[src/rtl/pkg_mpu.sv]
// Shared configuration and types for the MPU commit tracker.
//   NUM_COMMIT_CH : default number of TPU commit channels
//   DEPTH_COMMIT  : default number of outstanding-thread entries
//   WIDTH_ISSUE   : issue-number width for the default depth
package pkg_mpu;

    localparam int unsigned NUM_COMMIT_CH = 4;
    localparam int unsigned DEPTH_COMMIT  = 16;
    localparam int unsigned WIDTH_ISSUE   = $clog2(DEPTH_COMMIT);

    typedef logic [NUM_COMMIT_CH-1:0] commit_mask_t;
    typedef logic [WIDTH_ISSUE-1:0]   issue_no_t;

    // One tracker slot: occupied flag plus channels still owing a commit.
    typedef struct packed {
        logic         valid;
        commit_mask_t pending;
    } commit_entry_t;

endpackage

[src/rtl/commit_clear_mpu.sv]
// Combinational commit decoder: maps NUM_CH commit requests onto per-entry
// pending-bit clear masks and flags any illegal commit.
//   i_req_commit   : per-channel commit valid
//   i_commit_no    : per-channel issue number, channel c at [c*WI +: WI]
//   i_valid        : registered entry valid bits
//   i_pending      : registered pending bits, entry e at [e*NUM_CH +: NUM_CH]
//   o_clr_c        : pending bits to clear, same layout as i_pending
//   o_err_c        : at least one commit targeted an invalid entry or a clear bit
module commit_clear_mpu
    import pkg_mpu::*;
#(
    parameter  int unsigned NUM_CH = NUM_COMMIT_CH,
    parameter  int unsigned DEPTH  = DEPTH_COMMIT,
    localparam int unsigned WI     = $clog2(DEPTH)
) (
    input  logic [NUM_CH-1:0]       i_req_commit,
    input  logic [NUM_CH*WI-1:0]    i_commit_no,
    input  logic [DEPTH-1:0]        i_valid,
    input  logic [DEPTH*NUM_CH-1:0] i_pending,
    output logic [DEPTH*NUM_CH-1:0] o_clr_c,
    output logic                    o_err_c
);

    logic [WI-1:0] idx;

    // Each channel owns a distinct bit column, so channels never collide.
    always_comb begin
        o_clr_c = '0;
        o_err_c = 1'b0;
        idx     = '0;
        for (int c = 0; c < int'(NUM_CH); c++) begin
            idx = i_commit_no[c*int'(WI) +: WI];
            if (i_req_commit[c]) begin
                if (i_valid[idx] && i_pending[int'(idx)*int'(NUM_CH) + c]) begin
                    o_clr_c[int'(idx)*int'(NUM_CH) + c] = 1'b1;
                end else begin
                    o_err_c = 1'b1;
                end
            end
        end
    end

endmodule

[src/rtl/commit_tracker_mc_mpu.sv]
// Multi-channel in-order commit tracker. Hands out issue numbers at the tail,
// collects out-of-order per-channel commits, retires at most one entry per
// cycle from the head in issue order.
//   clock, reset     : rising-edge clock, async active-low reset
//   I_Flush          : drop every outstanding entry (priority over all else)
//   I_Req_Issue/I_En_Mask, O_Ack_Issue/O_Issue_No : issue handshake (comb)
//   I_Req_Commit/I_CommitNo : per-channel commits
//   O_Req_Commit/O_Commit_No : registered retire pulse and retired number
//   O_Count/O_Full/O_Empty   : registered occupancy
//   O_Err            : registered pulse on illegal commit
module commit_tracker_mc_mpu
    import pkg_mpu::*;
#(
    parameter  int unsigned NUM_CH      = NUM_COMMIT_CH,
    parameter  int unsigned DEPTH       = DEPTH_COMMIT,
    localparam int unsigned WIDTH_ISSUE = $clog2(DEPTH)
) (
    input  logic                          clock,
    input  logic                          reset,
    input  logic                          I_Flush,
    input  logic                          I_Req_Issue,
    input  logic [NUM_CH-1:0]             I_En_Mask,
    output logic                          O_Ack_Issue,
    output logic [WIDTH_ISSUE-1:0]        O_Issue_No,
    input  logic [NUM_CH-1:0]             I_Req_Commit,
    input  logic [NUM_CH*WIDTH_ISSUE-1:0] I_CommitNo,
    output logic                          O_Req_Commit,
    output logic [WIDTH_ISSUE-1:0]        O_Commit_No,
    output logic [WIDTH_ISSUE:0]          O_Count,
    output logic                          O_Full,
    output logic                          O_Empty,
    output logic                          O_Err
);

    localparam int unsigned WI = WIDTH_ISSUE;
    localparam int unsigned CW = WIDTH_ISSUE + 1;

    logic [WI-1:0]           head_q, head_d;
    logic [WI-1:0]           tail_q, tail_d;
    logic [CW-1:0]           count_q, count_d;
    logic [DEPTH-1:0]        valid_q, valid_d;
    logic [DEPTH*NUM_CH-1:0] pend_q, pend_d;
    logic [WI-1:0]           commit_no_q, commit_no_d;
    logic                    req_commit_q, req_commit_d;
    logic                    full_q, full_d;
    logic                    empty_q, empty_d;
    logic                    err_q, err_d;

    logic [DEPTH*NUM_CH-1:0] clr_c;
    logic                    err_c;
    logic                    ack_c;
    logic                    retire_c;

    commit_clear_mpu #(
        .NUM_CH (NUM_CH),
        .DEPTH  (DEPTH)
    ) u_clear (
        .i_req_commit (I_Req_Commit),
        .i_commit_no  (I_CommitNo),
        .i_valid      (valid_q),
        .i_pending    (pend_q),
        .o_clr_c      (clr_c),
        .o_err_c      (err_c)
    );

    // Issue is gated by the registered full flag so a same-cycle retire does not
    // open the slot early.
    assign ack_c    = I_Req_Issue & ~full_q & ~I_Flush;
    // Retire decision uses registered pending bits only; same-cycle commits wait.
    assign retire_c = valid_q[head_q] &&
                      (pend_q[int'(head_q)*int'(NUM_CH) +: NUM_CH] == '0);

    // Next-state for entries, pointers, occupancy and output registers.
    always_comb begin
        head_d       = head_q;
        tail_d       = tail_q;
        valid_d      = valid_q;
        pend_d       = pend_q & ~clr_c;
        commit_no_d  = commit_no_q;
        req_commit_d = retire_c;
        err_d        = err_c;
        count_d      = count_q + CW'(ack_c) - CW'(retire_c);

        if (retire_c) begin
            valid_d[head_q] = 1'b0;
            head_d          = head_q + WI'(1);
            commit_no_d     = head_q;
        end

        if (ack_c) begin
            valid_d[tail_q]                                 = 1'b1;
            pend_d[int'(tail_q)*int'(NUM_CH) +: NUM_CH]     = I_En_Mask;
            tail_d                                          = tail_q + WI'(1);
        end

        if (I_Flush) begin
            head_d       = '0;
            tail_d       = '0;
            valid_d      = '0;
            pend_d       = '0;
            count_d      = '0;
            req_commit_d = 1'b0;
            err_d        = 1'b0;
        end

        full_d  = (count_d == CW'(DEPTH));
        empty_d = (count_d == '0);
    end

    // State registers.
    always_ff @(posedge clock or negedge reset) begin
        if (!reset) begin
            head_q       <= '0;
            tail_q       <= '0;
            count_q      <= '0;
            valid_q      <= '0;
            pend_q       <= '0;
            commit_no_q  <= '0;
            req_commit_q <= 1'b0;
            full_q       <= 1'b0;
            empty_q      <= 1'b1;
            err_q        <= 1'b0;
        end else begin
            head_q       <= head_d;
            tail_q       <= tail_d;
            count_q      <= count_d;
            valid_q      <= valid_d;
            pend_q       <= pend_d;
            commit_no_q  <= commit_no_d;
            req_commit_q <= req_commit_d;
            full_q       <= full_d;
            empty_q      <= empty_d;
            err_q        <= err_d;
        end
    end

    assign O_Ack_Issue  = ack_c;
    assign O_Issue_No   = tail_q;
    assign O_Req_Commit = req_commit_q;
    assign O_Commit_No  = commit_no_q;
    assign O_Count      = count_q;
    assign O_Full       = full_q;
    assign O_Empty      = empty_q;
    assign O_Err        = err_q;

endmodule

[config.mk]
export PLATFORM = asap7
export DESIGN_NAME = commit_tracker_mc_mpu
export DESIGN_NICKNAME = d
export VERILOG_FILES = /design/src/rtl/pkg_mpu.sv /design/src/rtl/commit_clear_mpu.sv /design/src/rtl/commit_tracker_mc_mpu.sv
export SDC_FILE = /design/constraint.sdc
export NUM_CORES = 1
export LEC_CHECK = 0
export ABC_AREA = 1
export BUFFER_PORTS_ARGS = -buffer_cell BUFx2_ASAP7_75t_R
export CAP_MARGIN = 20
export CORE_UTILIZATION = 60
export CORNER = TC
export DETAILED_ROUTE_END_ITERATION = 12
export GPL_ROUTABILITY_DRIVEN = 0
export PLACE_DENSITY = 0.8
export SYNTH_ARGS = -nofsm -noshare
export SYNTH_HDL_FRONTEND = slang
export SYNTH_SLANG_ARGS = --single-unit
[constraint.sdc]
# times in ps, capacitances in fF
create_clock -name clock -period 1350 [get_ports clock]
set_input_delay 135 -clock clock [delete_from_list [all_inputs] [get_ports clock]]
set_output_delay 135 -clock clock [all_outputs]
set_load 2 [all_outputs]
# Yosys cells after proc, flatten, opt, wreduce, memory -nomap -nowiden
# Index checks and enable logic that the tools add are counted.
[op_classes]
addsub = 8
multipliers = 0
n_div = 0
magnitude_cmp = 16
n_eq_ne = 1
shift = 3
mux = 62
n_bitwise = 12
n_reduce_logical = 15
[op_table]
columns = ["operator", "n"]
rows = [
  ["$mux W64", 8],
  ["$or A64 B64 Y64", 3],
  ["$mux W61", 2],
  ["$ge A32 B1 Y1 const B", 3],
  ["$lt A32 B8 Y1 const B", 3],
  ["$and A64 B64 Y64", 1],
  ["$bwmux W64", 1],
  ["$not A64 Y64", 1],
  ["$shift A4 B33 Y64 const A", 1],
  ["$shiftx A4 B33 Y64", 1],
  ["$shiftx A64 B7 Y4", 1],
  ["$mux W16", 3],
  ["$neg A6 Y33", 1],
  ["$lt A4 B5 Y1 const B", 6],
  ["$mux W1", 28],
  ["$bmux W1 S4", 6],
  ["$bmux W1 S6", 3],
  ["$demux W1 S6", 3],
  ["$and A16 B16 Y16", 1],
  ["$mux W4", 4],
  ["$not A16 Y16", 1],
  ["$or A16 B16 Y16", 1],
  ["$add A6 B2 Y7 const B", 2],
  ["$demux W1 S4", 3],
  ["15 further kinds", 30],
]
[totals]
reg_bits = 101
latchBits = 0
ramBits = 0
rom_bits = 0
inputBits = 28
out_inout_bits = 18
memories = 0

# Longest topological paths before layout
# Gate-level depths: netlist of the first run.
[depth]
depth_word = 20
depth_mapped = 20
ltp_nobuf = 18

# By module
# A second synthesis of the first run with hierarchy kept.
[hier_totals]
hier_cells = 1246
hier_area_um2 = 148.716
[modules_own_cells]
columns = ["module", "instances", "cells_per_inst", "area_per_inst_um2"]
rows = [
  ["commit_tracker_mc_mpu", 1, 802, 101.914],
  ["commit_clear_mpu", 1, 444, 46.802],
]

# Worst setup path before layout of the first run
# OpenSTA, ideal clock, no wires.
[synth_timing]
kind = "register to register"
start = "register head_q[2]"
end = "register empty_q, in the netlist O_Empty"
setup_ps = 26.2
arrival_time_ps = 443.6
path_slack_ps = 880.2
path_stages_with_launch = 18
path_buffers = 0
cell_sequence = "DFFASRHQNx1 > INVx1 > NAND2x1 > INVx1 > OAI21x1 > NAND2x1 > NOR2x1 > NOR3x1 > NAND3x1 > AO21x1 > FAx1 > INVx1 > AND3x1 > AOI21x1 > AND2x2 > OR3x1 > INVx1 > NOR3x1"
[synth_between]
elab_chain_cells = 6
word_cells_on_any_way = 8
cone_classes = "add/sub: 1; shift: 1; mux: 3; reduce/logical: 3"
[synth_lines]
columns = ["item", "line_no", "rtl"]
rows = [
  ["from (decl)", "commit_tracker_mc_mpu.sv:38", "logic [WI-1:0] head_q, head_d;"],
  ["from (signal assigned)", "commit_tracker_mc_mpu.sv:113", "head_q <= '0;"],
  ["from (signal assigned)", "commit_tracker_mc_mpu.sv:124", "head_q <= head_d;"],
  ["$shiftx A64 B7 Y4 / $bmux W1 S4 (equally long branches)", "commit_tracker_mc_mpu.sv:71, commit_tracker_mc_mpu.sv:70", ""],
  ["$logic_not A4 Y1 / $mux W1 (equally long branches)", "commit_tracker_mc_mpu.sv:71, commit_tracker_mc_mpu.sv:70", ""],
  ["$logic_and A1 B1 Y1 (*)", "commit_tracker_mc_mpu.sv:70", "assign retire_c = valid_q[head_q] &&"],
  ["$sub A5 B1 Y5 (*)", "commit_tracker_mc_mpu.sv:82", "count_d = count_q + CW'(ack_c) - CW'(retire_c);"],
  ["$mux W5 (*)", "commit_tracker_mc_mpu.sv:96", "if (I_Flush) begin"],
  ["via count_d[4]", "commit_tracker_mc_mpu.sv:40", "logic [CW-1:0] count_q, count_d;"],
  ["$logic_not A5 Y1 (*)", "commit_tracker_mc_mpu.sv:107", "empty_d = (count_d == '0);"],
  ["via empty_d", "commit_tracker_mc_mpu.sv:46", "logic empty_q, empty_d;"],
  ["to (signal assigned)", "commit_tracker_mc_mpu.sv:132", "empty_q <= empty_d;"],
  ["to (decl)", "commit_tracker_mc_mpu.sv:46", ""],
]
# The timed path passes the listed nets; every way through them passes the cells marked *. The select of a mux whose other input is x is not followed.
# A chain may end at the register's enable or synchronous reset.

# Final worst setup path of the first run
[layout_timing]
start = "input I_Flush"
end = "register empty_q, in the netlist O_Empty"
[layout_between]
elab_chain_cells = 6
[layout_lines]
columns = ["item", "line_no", "rtl"]
rows = [
  ["from (decl)", "commit_tracker_mc_mpu.sv:20", "input logic I_Flush,"],
  ["$not A1 Y1", "commit_tracker_mc_mpu.sv:68", "assign ack_c = I_Req_Issue & ~full_q & ~I_Flush;"],
  ["$and A1 B1 Y1", "commit_tracker_mc_mpu.sv:68", ""],
  ["$add A5 B1 Y5", "commit_tracker_mc_mpu.sv:82", ""],
  ["$sub A5 B1 Y5", "commit_tracker_mc_mpu.sv:82", ""],
  ["$mux W5 (*)", "commit_tracker_mc_mpu.sv:96", ""],
  ["via count_d[4]", "commit_tracker_mc_mpu.sv:40", ""],
  ["$logic_not A5 Y1 (*)", "commit_tracker_mc_mpu.sv:107", ""],
  ["via empty_d", "commit_tracker_mc_mpu.sv:46", ""],
]
# The timed path passes the listed nets; every way through them passes the cells marked *.

==> out/metrics.json, run 1 <==
{
  "start_util_pct": 61.3,
  "max_cap_viol_count": 0,
  "layout_worst_path_cycle_share_pct": 51.5,
  "worst_ep_arrival_time_ps": 745,
  "rows": 54,
  "nFillCells": 1162,
  "leakage_nw": 100,
  "timing.critical_path.mode_cell": "INVx1",
  "power_frac_seq_pct": 27.9,
  "routedWlPerCell_um": 2.76,
  "yosys_register_bits": 101,
  "final_critical_path_setup_slack_ps": 655,
  "maximum_number_of_pins_on_one_net_before_global_route_repair": 63,
  "vias": 10748,
  "area_growth_syn_to_layout_pct": 6.34,
  "skew_ps": 6.48,
  "sw_frac_of_total_pct": 53.3,
  "crit_chain": "BUFx2 -> BUFx3 -> INVx1 -> AND3x1 -> INVx1 -> AO21x1 -> FAx1 -> INVx1 -> AND3x1 -> AOI21x1 -> AND2x2 -> OR3x1 -> INVx1 -> NOR3x1",
  "synth.yosys.seq_area_share_pct": 29.0,
  "status": "finished clean",
  "synthesis.instances": 1093,
  "power.density_nw_per_um2": 1630,
  "post_synthesis_area_per_instance_sq_um": 0.121,
  "critical_path_type": "in2reg",
  "holdPathStages": 1,
  "total_die_area_sq_um": 284,
  "max-vdd-ir-drop_v": 0.00102,
  "slew_headroom_pct": 24.7,
  "design.portCount": 46,
  "die-width_um": 16.8,
  "m4_length_um": 693,
  "pins_over_slew_limit": 0,
  "critical_path_peak_fanout": 61,
  "post_drt_via_cell_ratio": 8.17,
  "end_kind": "flop",
  "post-place-ws_ps": 628,
  "number_of_setup_violations_in_the_final_report": 0,
  "h-tree-depth": 3,
  "cts-root-buf": "BUFx4",
  "path_clk_slew_ps": 32,
  "report.final.hold_viol_count": 0,
  "route.m3.wl_um": 1750,
  "max_slew.worst_pin.slew_ps": 241,
  "routedLengthm2_um": 1110,
  "drt_iter0_drc": 303,
  "first_global_vias": 9184,
  "dp_hpwl_um": 2760,
  "final_layout_size_suffix_gt1_share_pct": 9.28,
  "clock_sink_count": 101,
  "drt_wl_total_um": 3630,
  "drt_drc_violations_left": 0,
  "critical_path_required_ps": 1401,
  "globalRoute.totalOverflow": 0,
  "gr-usage-all-layers_pct": 15.4,
  "startpoint_type": "primary input",
  "critical-path-slowest-cell": "INVx1",
  "die_h_um": 16.8,
  "placeableCoreArea_sq_um": 216,
  "worstSkewPairLatency_ps": 72,
  "finish.instance_area_sq_um": 141,
  "rsz0062_at_grt": "no",
  "synth_cell_types": 34,
  "synthesis.area_sq_um": 132,
  "timing.setup.tns_ps": 0,
  "internal-power_mw": 0.107,
  "utilization_pct": 65.2,
  "power.switching_mw": 0.122,
  "post_cts_resize_count": 0,
  "nNetsFinal": 1232,
  "share_clk_of_total_power_pct": 22.2,
  "numCtsBuffers": 9,
  "share_comb_of_total_power_pct": 49.9,
  "antenna_cells_inserted": 0,
  "max_freq_ghz": 1.44,
  "cts-root-to-sink-buffers": 2,
  "post_cts_repair_timing_setup_buffer_count": 0,
  "final_period_minus_worst_setup_slack_ps": 695,
  "drtPass1Iterations": 4,
  "buffer_ports.inserted": 45,
  "grt_pass1_wl_um": 5320,
  "critPathMaxStageDelay_ps": 162,
  "timing.reg2reg.worst_path_depth": 19,
  "yosysWarnings": 1,
  "cts_tree": "built",
  "drtAntennaViolNets": 0,
  "post_dp_cell_area_sq_um": 139,
  "hold_path.class": "reg2reg",
  "cts_hold_buffers": 0
}
-- final timing paths --
check	startpoint	end	slack [ps]
worst max-delay path	I_Flush	O_Empty	655
worst min-delay path	pend_q[52]	pend_q[52]	61
worst max register to register	head_q[0]	O_Empty	656
worst min register to register	pend_q[52]	pend_q[52]	61
max in group asynchronous	reset	O_Empty	1096
min in group asynchronous	reset	O_Issue_No[0]	71
-- kinds of logic after synthesis --
logic type      count (synthesis)  synth area share, %
compound gates                383                 34.6
simple gates                  377                 26.4
buf+inv                       227                 9.44
flops                         101                 29.0
xor+xnor                        3                0.364
fa+ha+maj                       1                0.154
other cells                     1               0.0331
-- power groups by stage --
stage | clock network (mW) | logic, mW | registers (mW)
floorplan | 0 | 0.103 | 0.0641
global placement | 0 | 0.112 | 0.0658
detailed placement | 0 | 0.112 | 0.0659
CTS | 0.0499 | 0.112 | 0.0640
global route | 0.0526 | 0.118 | 0.0644
finish | 0.0509 | 0.114 | 0.0640
-- cell usage after synthesis --
library cell | n | area share, %
AND2x2 | 31 | 2.1
AND3x1 | 31 | 2.1
AND5x1 | 3 | 0.26
AO21x1 | 56 | 3.7
AO221x1 | 32 | 3.5
AO22x1 | 30 | 3.0
AO32x1 | 8 | 0.71
AOI21x1 | 81 | 7.1
AOI22x1 | 29 | 3.2
BUFx12f | 2 | 0.40
BUFx2 | 36 | 2.0
BUFx3 | 2 | 0.13
BUFx4f | 3 | 0.26
BUFx5 | 2 | 0.18
BUFx6f | 5 | 0.55
DFFASRHQNx1 | 101 | 29
FAx1 | 1 | 0.15
INVx1 | 174 | 5.8
INVx3 | 2 | 0.11
INVx4 | 1 | 0.066
NAND2x1 | 127 | 8.4
NAND2x2 | 3 | 0.33
NAND3x1 | 11 | 1.3
NAND3x2 | 1 | 0.22
NOR2x1 | 129 | 8.5
NOR2x2 | 7 | 0.77
NOR3x1 | 3 | 0.36
OAI21x1 | 128 | 11
OAI22x1 | 19 | 2.1
OR3x1 | 28 | 1.9
OR4x1 | 2 | 0.15
OR5x1 | 1 | 0.088
TIEHIx1 | 1 | 0.033
XOR2x2 | 3 | 0.36
-- sequential cells by signal, summed over array words and instances (netlist names) --
name	flops
O_Issue_No	4
head_q	4
valid_q	16
pend_q	64
O_Err	1
O_Commit_No	4
O_Req_Commit	1
O_Count	5
O_Empty	1
O_Full	1
-- area by class of cell --
class,count,area [sq um],area share [%]
tap,108,3.15,2.24
tie,101,4.42,3.14
sequential,101,38.3,27.2
inverter,177,7.84,5.58
multi-input combinational,764,81.4,57.9
timing repair buffer,49,3.65,2.59
clock buffer,10,1.09,0.778
clock inverter,5,0.758,0.539
-- worst max-delay path, delay by kind of cell --
kind,cells,cell delay [ps]
AOI/OAI and AO/OA,2,50
adders and majority gates,1,23
buffers and inverters,6,302
and+or+nand+nor,5,184
-- layout by cell type (no fill, tap or decap), types with 30 or more instances in the layout --
cell type    instances
NAND2x1            127
AO21x1              56
BUFx2               44
OAI21x1            128
NOR2x1             129
AO22x1              30
AND3x1              31
AND2x2              31
DFFASRHQNx1        101
AO221x1             32
AOI21x1             81
INVx1              174
TIEHIx1            101
-- metrics by stage --
stage,std cells,hold slack (ps),total power [mW]
after CTS,1315,60.8,0.226
after global routing,1315,63.1,0.235
after global placement,1300,62.4,0.177
after floorplan,1193,58.4,0.167
final,1315,60.8,0.229
after detailed placement,1300,62.1,0.178
-- routing by layer --
layer | track usage, % | up-vias | share of wire [%]
M4 | 7.22 | 91 | 19
M1 | - | 3800 | -
M3 | 30.6 | 1108 | 48
M2 | 35.3 | 5743 | 31
M7 | 0 | - | 0
M5 | 2.20 | 6 | 1.7
M6 | 0.334 | 0 | 0.30
(Power assumes the default switching activity.)
==> run 2, diff against run 1 <==
CORE_UTILIZATION = 57   (was 60)
clock period = 560 ps   (was 1350 ps; I/O delays follow)
==> out/metrics.json, run 2 (synthesis gave the netlist of run 1 again) <==
{
  "post_cts_resize_count": {"value": 0, "change": "unchanged"},
  "rows": {"value": 56, "change": "+3.7%"},
  "nFillCells": {"value": 1318, "change": "+13%"},
  "h-tree-depth": {"value": 3, "change": "unchanged"},
  "max_cap_viol_count": {"value": 0, "change": "unchanged"},
  "placeableCoreArea": {"value": 229, "unit": "sq um", "change": "+6.4%"},
  "layout_worst_path_cycle_share_pct": 95.7,
  "cts-root-buf": "BUFx4",
  "power_frac_seq": {"value": 27.5, "unit": "%", "change": "-0.4 points"},
  "status": "finished clean",
  "gr-usage-all-layers": {"value": 15.1, "unit": "%", "change": "-0.31 points"},
  "worstSkewPairLatency": {"value": 73, "unit": "ps", "change": "about the same"},
  "power.switching": {"value": 0.304, "unit": "mW", "change": "+150%"},
  "nNetsFinal": {"value": 1246, "change": "+1.1%"},
  "end_kind": "flop",
  "final_layout_size_suffix_gt1_share": {"value": 10.4, "unit": "%", "change": "+1.1 points"},
  "power.density": {"value": 3990, "unit": "nW/um^2", "change": "+140%"},
  "leakage": {"value": 104, "unit": "nW", "change": "+3.3%"},
  "final_period_minus_worst_setup_slack_ps": 536,
  "antenna_cells_inserted": {"value": 0, "change": "unchanged"},
  "vias": {"value": 11004, "change": "+2.4%"},
  "drt_drc_violations_left": {"value": 0, "change": "unchanged"},
  "globalRoute.totalOverflow": {"value": 0, "change": "unchanged"},
  "hold_path.class": "in2reg",
  "max-vdd-ir-drop": {"value": 0.00254, "unit": "V", "change": "+150%"},
  "cts-root-to-sink-buffers": {"value": 2, "change": "unchanged"},
  "routedWlPerCell": {"value": 2.82, "unit": "um", "change": "+2.2%"},
  "first_global_vias": {"value": 9489, "change": "+3.3%"},
  "number_of_setup_violations_in_the_final_report": {"value": 0, "change": "unchanged"},
  "die-width": {"value": 17.2, "unit": "um", "change": "+2.3%"},
  "sequential_cell_area": {"value": 38.3, "unit": "sq um", "change": "unchanged"},
  "top_register": "pend_q",
  "pins_over_slew_limit": {"value": 0, "change": "unchanged"},
  "buffer_ports.inserted": {"value": 45, "change": "unchanged"},
  "rsz0062_at_grt": "no",
  "design.portCount": {"value": 46, "change": "unchanged"},
  "critPathMaxStageDelay": {"value": 76, "unit": "ps", "change": "-86 ps"},
  "dp_hpwl": {"value": 2880, "unit": "um", "change": "+4.6%"},
  "total_die_area": {"value": 297, "unit": "sq um", "change": "+4.6%"},
  "worst_ep_arrival_time": {"value": 604, "unit": "ps", "change": "-141 ps"},
  "cts_tree": "built",
  "area_growth_syn_to_layout_pct": 7.60,
  "startpoint_type": "flop",
  "critical_path_type": "reg2reg",
  "number_of_flip_flops_in_the_largest_register": {"value": 64, "change": "unchanged"},
  "sw_frac_of_total": {"value": 53.6, "unit": "%", "change": "+0.23 points"},
  "numCtsBuffers": {"value": 9, "change": "unchanged"},
  "slew_headroom": {"value": 32.4, "unit": "%", "change": "+7.7 points"},
  "start_util": {"value": 57.6, "unit": "%", "change": "-3.7 points"},
  "timing.setup.tns": {"value": 0, "unit": "ps", "change": "unchanged"},
  "die_h": {"value": 17.2, "unit": "um", "change": "+2.3%"},
  "report.final.hold_viol_count": {"value": 0, "change": "unchanged"},
  "crit_chain": "BUFx3 -> INVx4 -> NAND2x1 -> OAI22x1 -> INVx1 -> NAND2x1 -> OAI21x1 -> NAND2x1 -> NOR2x2 -> NAND3x1 -> AO21x1 -> FAx1 -> INVx1 -> AND3x1 -> AOI21x1 -> AND2x2 -> OR3x1 -> INVx1 -> NOR3x1",
  "multi_input_area": {"value": 81.4, "unit": "sq um", "change": "unchanged"},
  "share_clk_of_total_power": {"value": 22.5, "unit": "%", "change": "+0.3 points"},
  "drtAntennaViolNets": {"value": 0, "change": "unchanged"},
  "max_freq_ghz": 1.87,
  "share_comb_of_total_power": {"value": 50.0, "unit": "%", "change": "about the same"},
  "commonest_cells_after_routing_fill_and_taps_aside": "INVx1, NOR2x1, OAI21x1",
  "drt_wl_total": {"value": 3760, "unit": "um", "change": "+3.7%"},
  "path_clk_slew": {"value": 36, "unit": "ps", "change": "+4 ps"},
  "post_drt_via_cell_ratio": {"value": 8.25, "change": "+0.92%"},
  "internal-power": {"value": 0.264, "unit": "mW", "change": "+150%"},
  "drt_iter0_drc": {"value": 405, "change": "+34%"},
  "max_slew.worst_pin.slew": {"value": 216, "unit": "ps", "change": "-24.5 ps"},
  "clock_sink_count": {"value": 101, "change": "unchanged"},
  "critical_path_peak_fanout": {"value": 15, "change": "-75%"},
  "drtPass1Iterations": {"value": 4, "change": "unchanged"},
  "final_common_cell": "INVx1",
  "maximum_number_of_pins_on_one_net_before_global_route_repair": {"value": 61, "change": "-3.2%"},
  "critical_path_required": {"value": 629, "unit": "ps", "change": "-772 ps"},
  "skew": {"value": 7.82, "unit": "ps", "change": "+1.34 ps"},
  "worst-r2r-setup-slack": {"value": 24, "unit": "ps", "change": "-632 ps"},
  "critical-path-slowest-cell": "DFFASRHQNx1",
  "grt_pass1_wl": {"value": 5540, "unit": "um", "change": "+4.2%"},
  "finalPower": {"value": 0.568, "unit": "mW", "change": "+150%"}
}
## run 2: cell types whose count changed in the layout (fill, tap and decap cells not counted), moves of 2 or more
cell,previous run,this run
BUFx3,5,14
BUFx6f,0,3
INVx5,2,0
INVx6,1,3
## run 2: area by class of cell
| class | instances | share of cell area, % |
|---|---|---|
| clock inverter | 7 | 0.687 |
| tie | 101 | 3.10 |
| clock buffer | 9 | 0.646 |
| sequential | 101 | 26.9 |
| timing repair buffer | 63 | 3.62 |
| inverter | 177 | 5.51 |
| multi-input combinational | 764 | 57.2 |
| tap | 112 | 2.30 |
## run 2: layer usage
metal	global-route usage (%)	vias to the layer above	routed length, um
M7	0	-	0
M2	34.7	5873	1140
M1	-	3829	-
M6	0	0	12
M5	2.80	13	112
M3	29.8	1170	1790
M4	6.76	119	712
## run 2: repair_timing
item / in CTS / in global routing
hold buffers: 0 / 1
setup buffers: 0 / 1
endpoints found under the hold margin: 0 / 2
endpoints found under the setup margin: 0 / 1
## run 2: final timing paths
check,start,to,cells after the start
max in group asynchronous,reset,pend_q[27],3
worst max register to register,head_q[0],O_Empty,19
worst max-delay path,head_q[0],O_Empty,19
min in group asynchronous,reset,pend_q[25],2
worst min-delay path,I_En_Mask[2],pend_q[2],3
worst min register to register,valid_q[15],valid_q[15],1
## run 2: critical path: cells and delay by family (launching register included)
family / cells / cell delay [ps]
fa+ha+maj: 1 / 20
compound gates: 4 / 83
flops: 1 / 76
simple gates: 9 / 236
buf+inv: 5 / 111
## run 2: stage by stage
step	utilization (%)	cells	cell area, sq um	setup WS, ps	hold WS [ps]
after floorplan	-	1193	137	90.2	29.3
after global placement	61.1	1316	140	34.2	62.0
after detailed placement	61.1	1316	140	24.7	62.2
after CTS	61.9	1332	142	21.0	5.51
after global routing	62.0	1334	142	12.8	4.15
final	62.0	1334	142	24.2	5.55
## run 2: power groups by stage
| stage | clock (mW) | sequential, mW | combinational [mW] |
|---|---|---|---|
| after floorplan | 0 | 0.155 | 0.247 |
| after global placement | 0 | 0.161 | 0.275 |
| after detailed placement | 0 | 0.161 | 0.277 |
| after CTS | 0.126 | 0.157 | 0.277 |
| after global routing | 0.132 | 0.157 | 0.293 |
| final | 0.128 | 0.156 | 0.284 |
==> run 3, diff against run 2 <==
--- a/config.mk
+++ b/config.mk
@@ -9,4 +9,5 @@
 export BUFFER_PORTS_ARGS = -buffer_cell BUFx2_ASAP7_75t_R
 export CAP_MARGIN = 20
+export CORE_MARGIN = 3
 export CORE_UTILIZATION = 57
 export CORNER = TC
==> constraint.sdc (replaced) <==
# times in ps, capacitances in fF
create_clock -name clock -period 560 [get_ports clock]
set_input_delay 112 -clock clock [delete_from_list [all_inputs] [get_ports clock]]
set_output_delay 112 -clock clock [all_outputs]
set_load 2 [all_outputs]
==> out/metrics.json, run 3 (synthesis gave the netlist of run 1 again) <==
{
  "internal-power": {"value": 0.265, "unit": "mW", "change": "+0.62%"},
  "post-place-ws": {"value": 19.3, "unit": "ps", "change": "-5.45 ps"},
  "critical_path_peak_fanout": {"value": 15, "change": "unchanged"},
  "cts-root-buf": "BUFx4",
  "timing.setup.tns": {"value": 0, "unit": "ps", "change": "unchanged"},
  "final.hold.worst_slack": {"value": 46.6, "unit": "ps", "change": "+41.0 ps"},
  "antenna_cells_inserted": {"value": 0, "change": "unchanged"},
  "final_critical_path_setup_slack": {"value": 20.4, "unit": "ps", "change": "-3.85 ps"},
  "drt_wl_total": {"value": 3850, "unit": "um", "change": "+2.4%"},
  "numCtsBuffers": {"value": 9, "change": "unchanged"},
  "final_period_minus_worst_setup_slack": {"value": 540, "unit": "ps", "change": "+3.85 ps"},
  "start_util": {"value": 58.7, "unit": "%", "change": "+1.0 points"},
  "layoutNonFillerInstCount": {"value": 1334, "change": "unchanged"},
  "die-width": {"value": 21.2, "unit": "um", "change": "+23%"},
  "place_inst": {"value": 1313, "change": "-0.23%"},
  "h-tree-depth": {"value": 3, "change": "unchanged"},
  "cts_tree": "built",
  "critical_path_required": {"value": 625, "unit": "ps", "change": "-4 ps"},
  "leakage": {"value": 104, "unit": "nW", "change": "+0.32%"},
  "vias": {"value": 10979, "change": "-0.23%"},
  "max_cap_viol_count": {"value": 0, "change": "unchanged"},
  "slew_headroom": {"value": 36.4, "unit": "%", "change": "+4.0 points"},
  "globalRoute.totalOverflow": {"value": 0, "change": "unchanged"},
  "drt_drc_violations_left": {"value": 0, "change": "unchanged"},
  "status": "finished clean",
  "post_drt_via_cell_ratio": {"value": 8.23, "change": "-0.23%"},
  "critical-path-slowest-cell": "DFFASRHQNx1",
  "critical_path_type": "reg2reg",
  "drt_iter0_drc": {"value": 391, "change": "-3.5%"},
  "worstSkewPairLatency": {"value": 71, "unit": "ps", "change": "-2 ps"},
  "final_common_cell": "INVx1",
  "nFillCells": {"value": 1210, "change": "-8.2%"},
  "path_clk_slew": {"value": 33, "unit": "ps", "change": "-3 ps"},
  "power_frac_seq": {"value": 28.0, "unit": "%", "change": "+0.5 points"},
  "critPathMaxStageDelay": {"value": 84, "unit": "ps", "change": "+8 ps"},
  "clock_sink_count": {"value": 101, "change": "unchanged"},
  "worst_ep_arrival_time": {"value": 604, "unit": "ps", "change": "about the same"},
  "die_h": {"value": 21.2, "unit": "um", "change": "+23%"},
  "area_growth_syn_to_layout_pct": 7.49,
  "nNetsFinal": {"value": 1249, "change": "+0.24%"},
  "cts-root-to-sink-buffers": {"value": 2, "change": "unchanged"},
  "sw_frac_of_total": {"value": 52.6, "unit": "%", "change": "-0.96 points"},
  "design.portCount": {"value": 46, "change": "unchanged"},
  "number_of_setup_violations_in_the_final_report": {"value": 0, "change": "unchanged"},
  "placeableCoreArea": {"value": 225, "unit": "sq um", "change": "-1.8%"},
  "final_layout_size_suffix_gt1_share": {"value": 10.6, "unit": "%", "change": "+0.23 points"},
  "drtPass1Iterations": {"value": 4, "change": "unchanged"},
  "rows": {"value": 55, "change": "-1.8%"},
  "first_global_vias": {"value": 9251, "change": "-2.5%"},
  "power.density": {"value": 3940, "unit": "nW/um^2", "change": "-1.3%"},
  "dp_hpwl": {"value": 3000, "unit": "um", "change": "+4.2%"},
  "share_comb_of_total_power": {"value": 50.3, "unit": "%", "change": "+0.3 points"},
  "layout_worst_path_cycle_share": {"value": 96.4, "unit": "%", "change": "+0.69 points"},
  "power.switching": {"value": 0.295, "unit": "mW", "change": "-3.2%"},
  "startpoint_type": "flop",
  "skew": {"value": 6.81, "unit": "ps", "change": "-1.01 ps"},
  "buffer_ports.inserted": {"value": 45, "change": "unchanged"},
  "worst-r2r-setup-slack": {"value": 20, "unit": "ps", "change": "-4 ps"},
  "maximum_number_of_pins_on_one_net_before_global_route_repair": {"value": 61, "change": "unchanged"},
  "routedWlPerCell": {"value": 2.89, "unit": "um", "change": "+2.4%"},
  "total_die_area": {"value": 451, "unit": "sq um", "change": "+52%"},
  "drtAntennaViolNets": {"value": 0, "change": "unchanged"},
  "commonest_cells_after_routing_fill_and_taps_aside": "INVx1, NOR2x1, OAI21x1",
  "multi_input_area": {"value": 81.5, "unit": "sq um", "change": "about the same"},
  "max_slew.worst_pin.slew": {"value": 203, "unit": "ps", "change": "-13.0 ps"},
  "max-vdd-ir-drop": {"value": 0.00202, "unit": "V", "change": "-21%"},
  "share_clk_of_total_power": {"value": 21.7, "unit": "%", "change": "-0.8 points"},
  "sequential_cell_area": {"value": 38.3, "unit": "sq um", "change": "unchanged"},
  "cts_hold_buffers": {"value": 0, "change": "unchanged"},
  "number_of_flip_flops_in_the_largest_register": {"value": 64, "change": "unchanged"},
  "top_register": "pend_q",
  "timing.reg2reg.worst_path_depth": {"value": 18, "change": "-1"},
  "grt_pass1_wl": {"value": 5610, "unit": "um", "change": "+1.3%"},
  "pins_over_slew_limit": {"value": 0, "change": "unchanged"},
  "hold_path.class": "in2async",
  "report.final.hold_viol_count": {"value": 0, "change": "unchanged"},
  "end_kind": "flop",
  "crit_chain": "BUFx3 -> NOR2x2 -> BUFx6f -> AOI22x1 -> NAND2x1 -> OAI21x1 -> NAND2x1 -> NOR2x2 -> NAND3x1 -> AO21x1 -> FAx1 -> INVx1 -> AND3x1 -> AOI21x1 -> AND2x2 -> OR3x1 -> INVx1 -> NOR3x1",
  "gr-usage-all-layers": {"value": 9.94, "unit": "%", "change": "-5.2 points"},
  "max_freq": {"value": 1.85, "unit": "GHz", "change": "-0.71%"},
  "rsz0062_at_grt": "no"
}
[run 3: cell types whose count changed in the layout (fill, tap and decap cells not counted)]
cell | previous run | this run
NAND2x2 | 3 | 4
NAND2x1 | 127 | 126
BUFx3 | 14 | 19
INVx5 | 0 | 2
INVx4 | 2 | 1
INVx8 | 1 | 0
INVx6 | 3 | 1
CKINVDCx8 | 1 | 0
[run 3: worst paths after layout]
| path | start | end |
|---|---|---|
| hold / removal | reset | pend_q[62] |
| hold reg to reg | valid_q[15] | valid_q[15] |
| max in group asynchronous | reset | O_Issue_No[1] |
| setup reg to reg | head_q[0] | O_Empty |
| min in group clock | valid_q[15] | valid_q[15] |
| setup / recovery | head_q[0] | O_Empty |
[run 3: layout make-up]
cell class | instances | area share (%)
clock buffer | 11 | 0.841
clock inverter | 4 | 0.277
multi-input combinational | 764 | 57.3
tap | 110 | 2.26
inverter | 177 | 5.52
timing repair buffer | 66 | 3.73
tie | 101 | 3.11
sequential | 101 | 26.9
[run 3: per-layer routing]
metal  wire length, um  vias up  share of wire (%)  global-route usage (%)
M1                   -     3834                  -                       -
M2                1160     5838                 30                    21.9
M3                1830     1142                 48                    19.8
M4                 706      159                 18                    4.40
M5                 146        6                3.8                    2.22
M6                   1        0              0.026                       0
M7                   0        -                  0                       0
[run 3: repair_timing]
action                                 CTS  global route
setup buffers                            0             6
gates resized for setup                  0             1
endpoints found under the hold margin    0             0
setup endpoints to repair                0             3
[run 3: worst max-delay path, delay by kind of cell, from the launching register on]
| kind | cells | cell delay [ps] |
|---|---|---|
| AND/OR/NAND/NOR | 9 | 234 |
| buffers and inverters | 4 | 120 |
| flip-flops | 1 | 84 |
| AO/OA/AOI/OAI | 4 | 68 |
| adder cells (fa/ha/maj) | 1 | 19 |
[run 3: metrics by stage]
stage | util, % | cell area [sq um] | power (mW)
final | 63.1 | 142 | 0.560
after global routing | 63.1 | 142 | 0.575
after detailed placement | 62.1 | 140 | 0.438
after CTS | 62.8 | 141 | 0.554
after global placement | 62.1 | 140 | 0.436
after floorplan | - | 137 | 0.402
[run 3: power by group through the flow]
stage                     Combinational (mW)  Clock [mW]  Sequential, mW
after floorplan                        0.247           0           0.155
after global placement                 0.275           0           0.161
after detailed placement               0.277           0           0.161
after CTS                              0.278       0.120           0.157
after global routing                   0.292       0.126           0.157
final                                  0.282       0.121           0.157
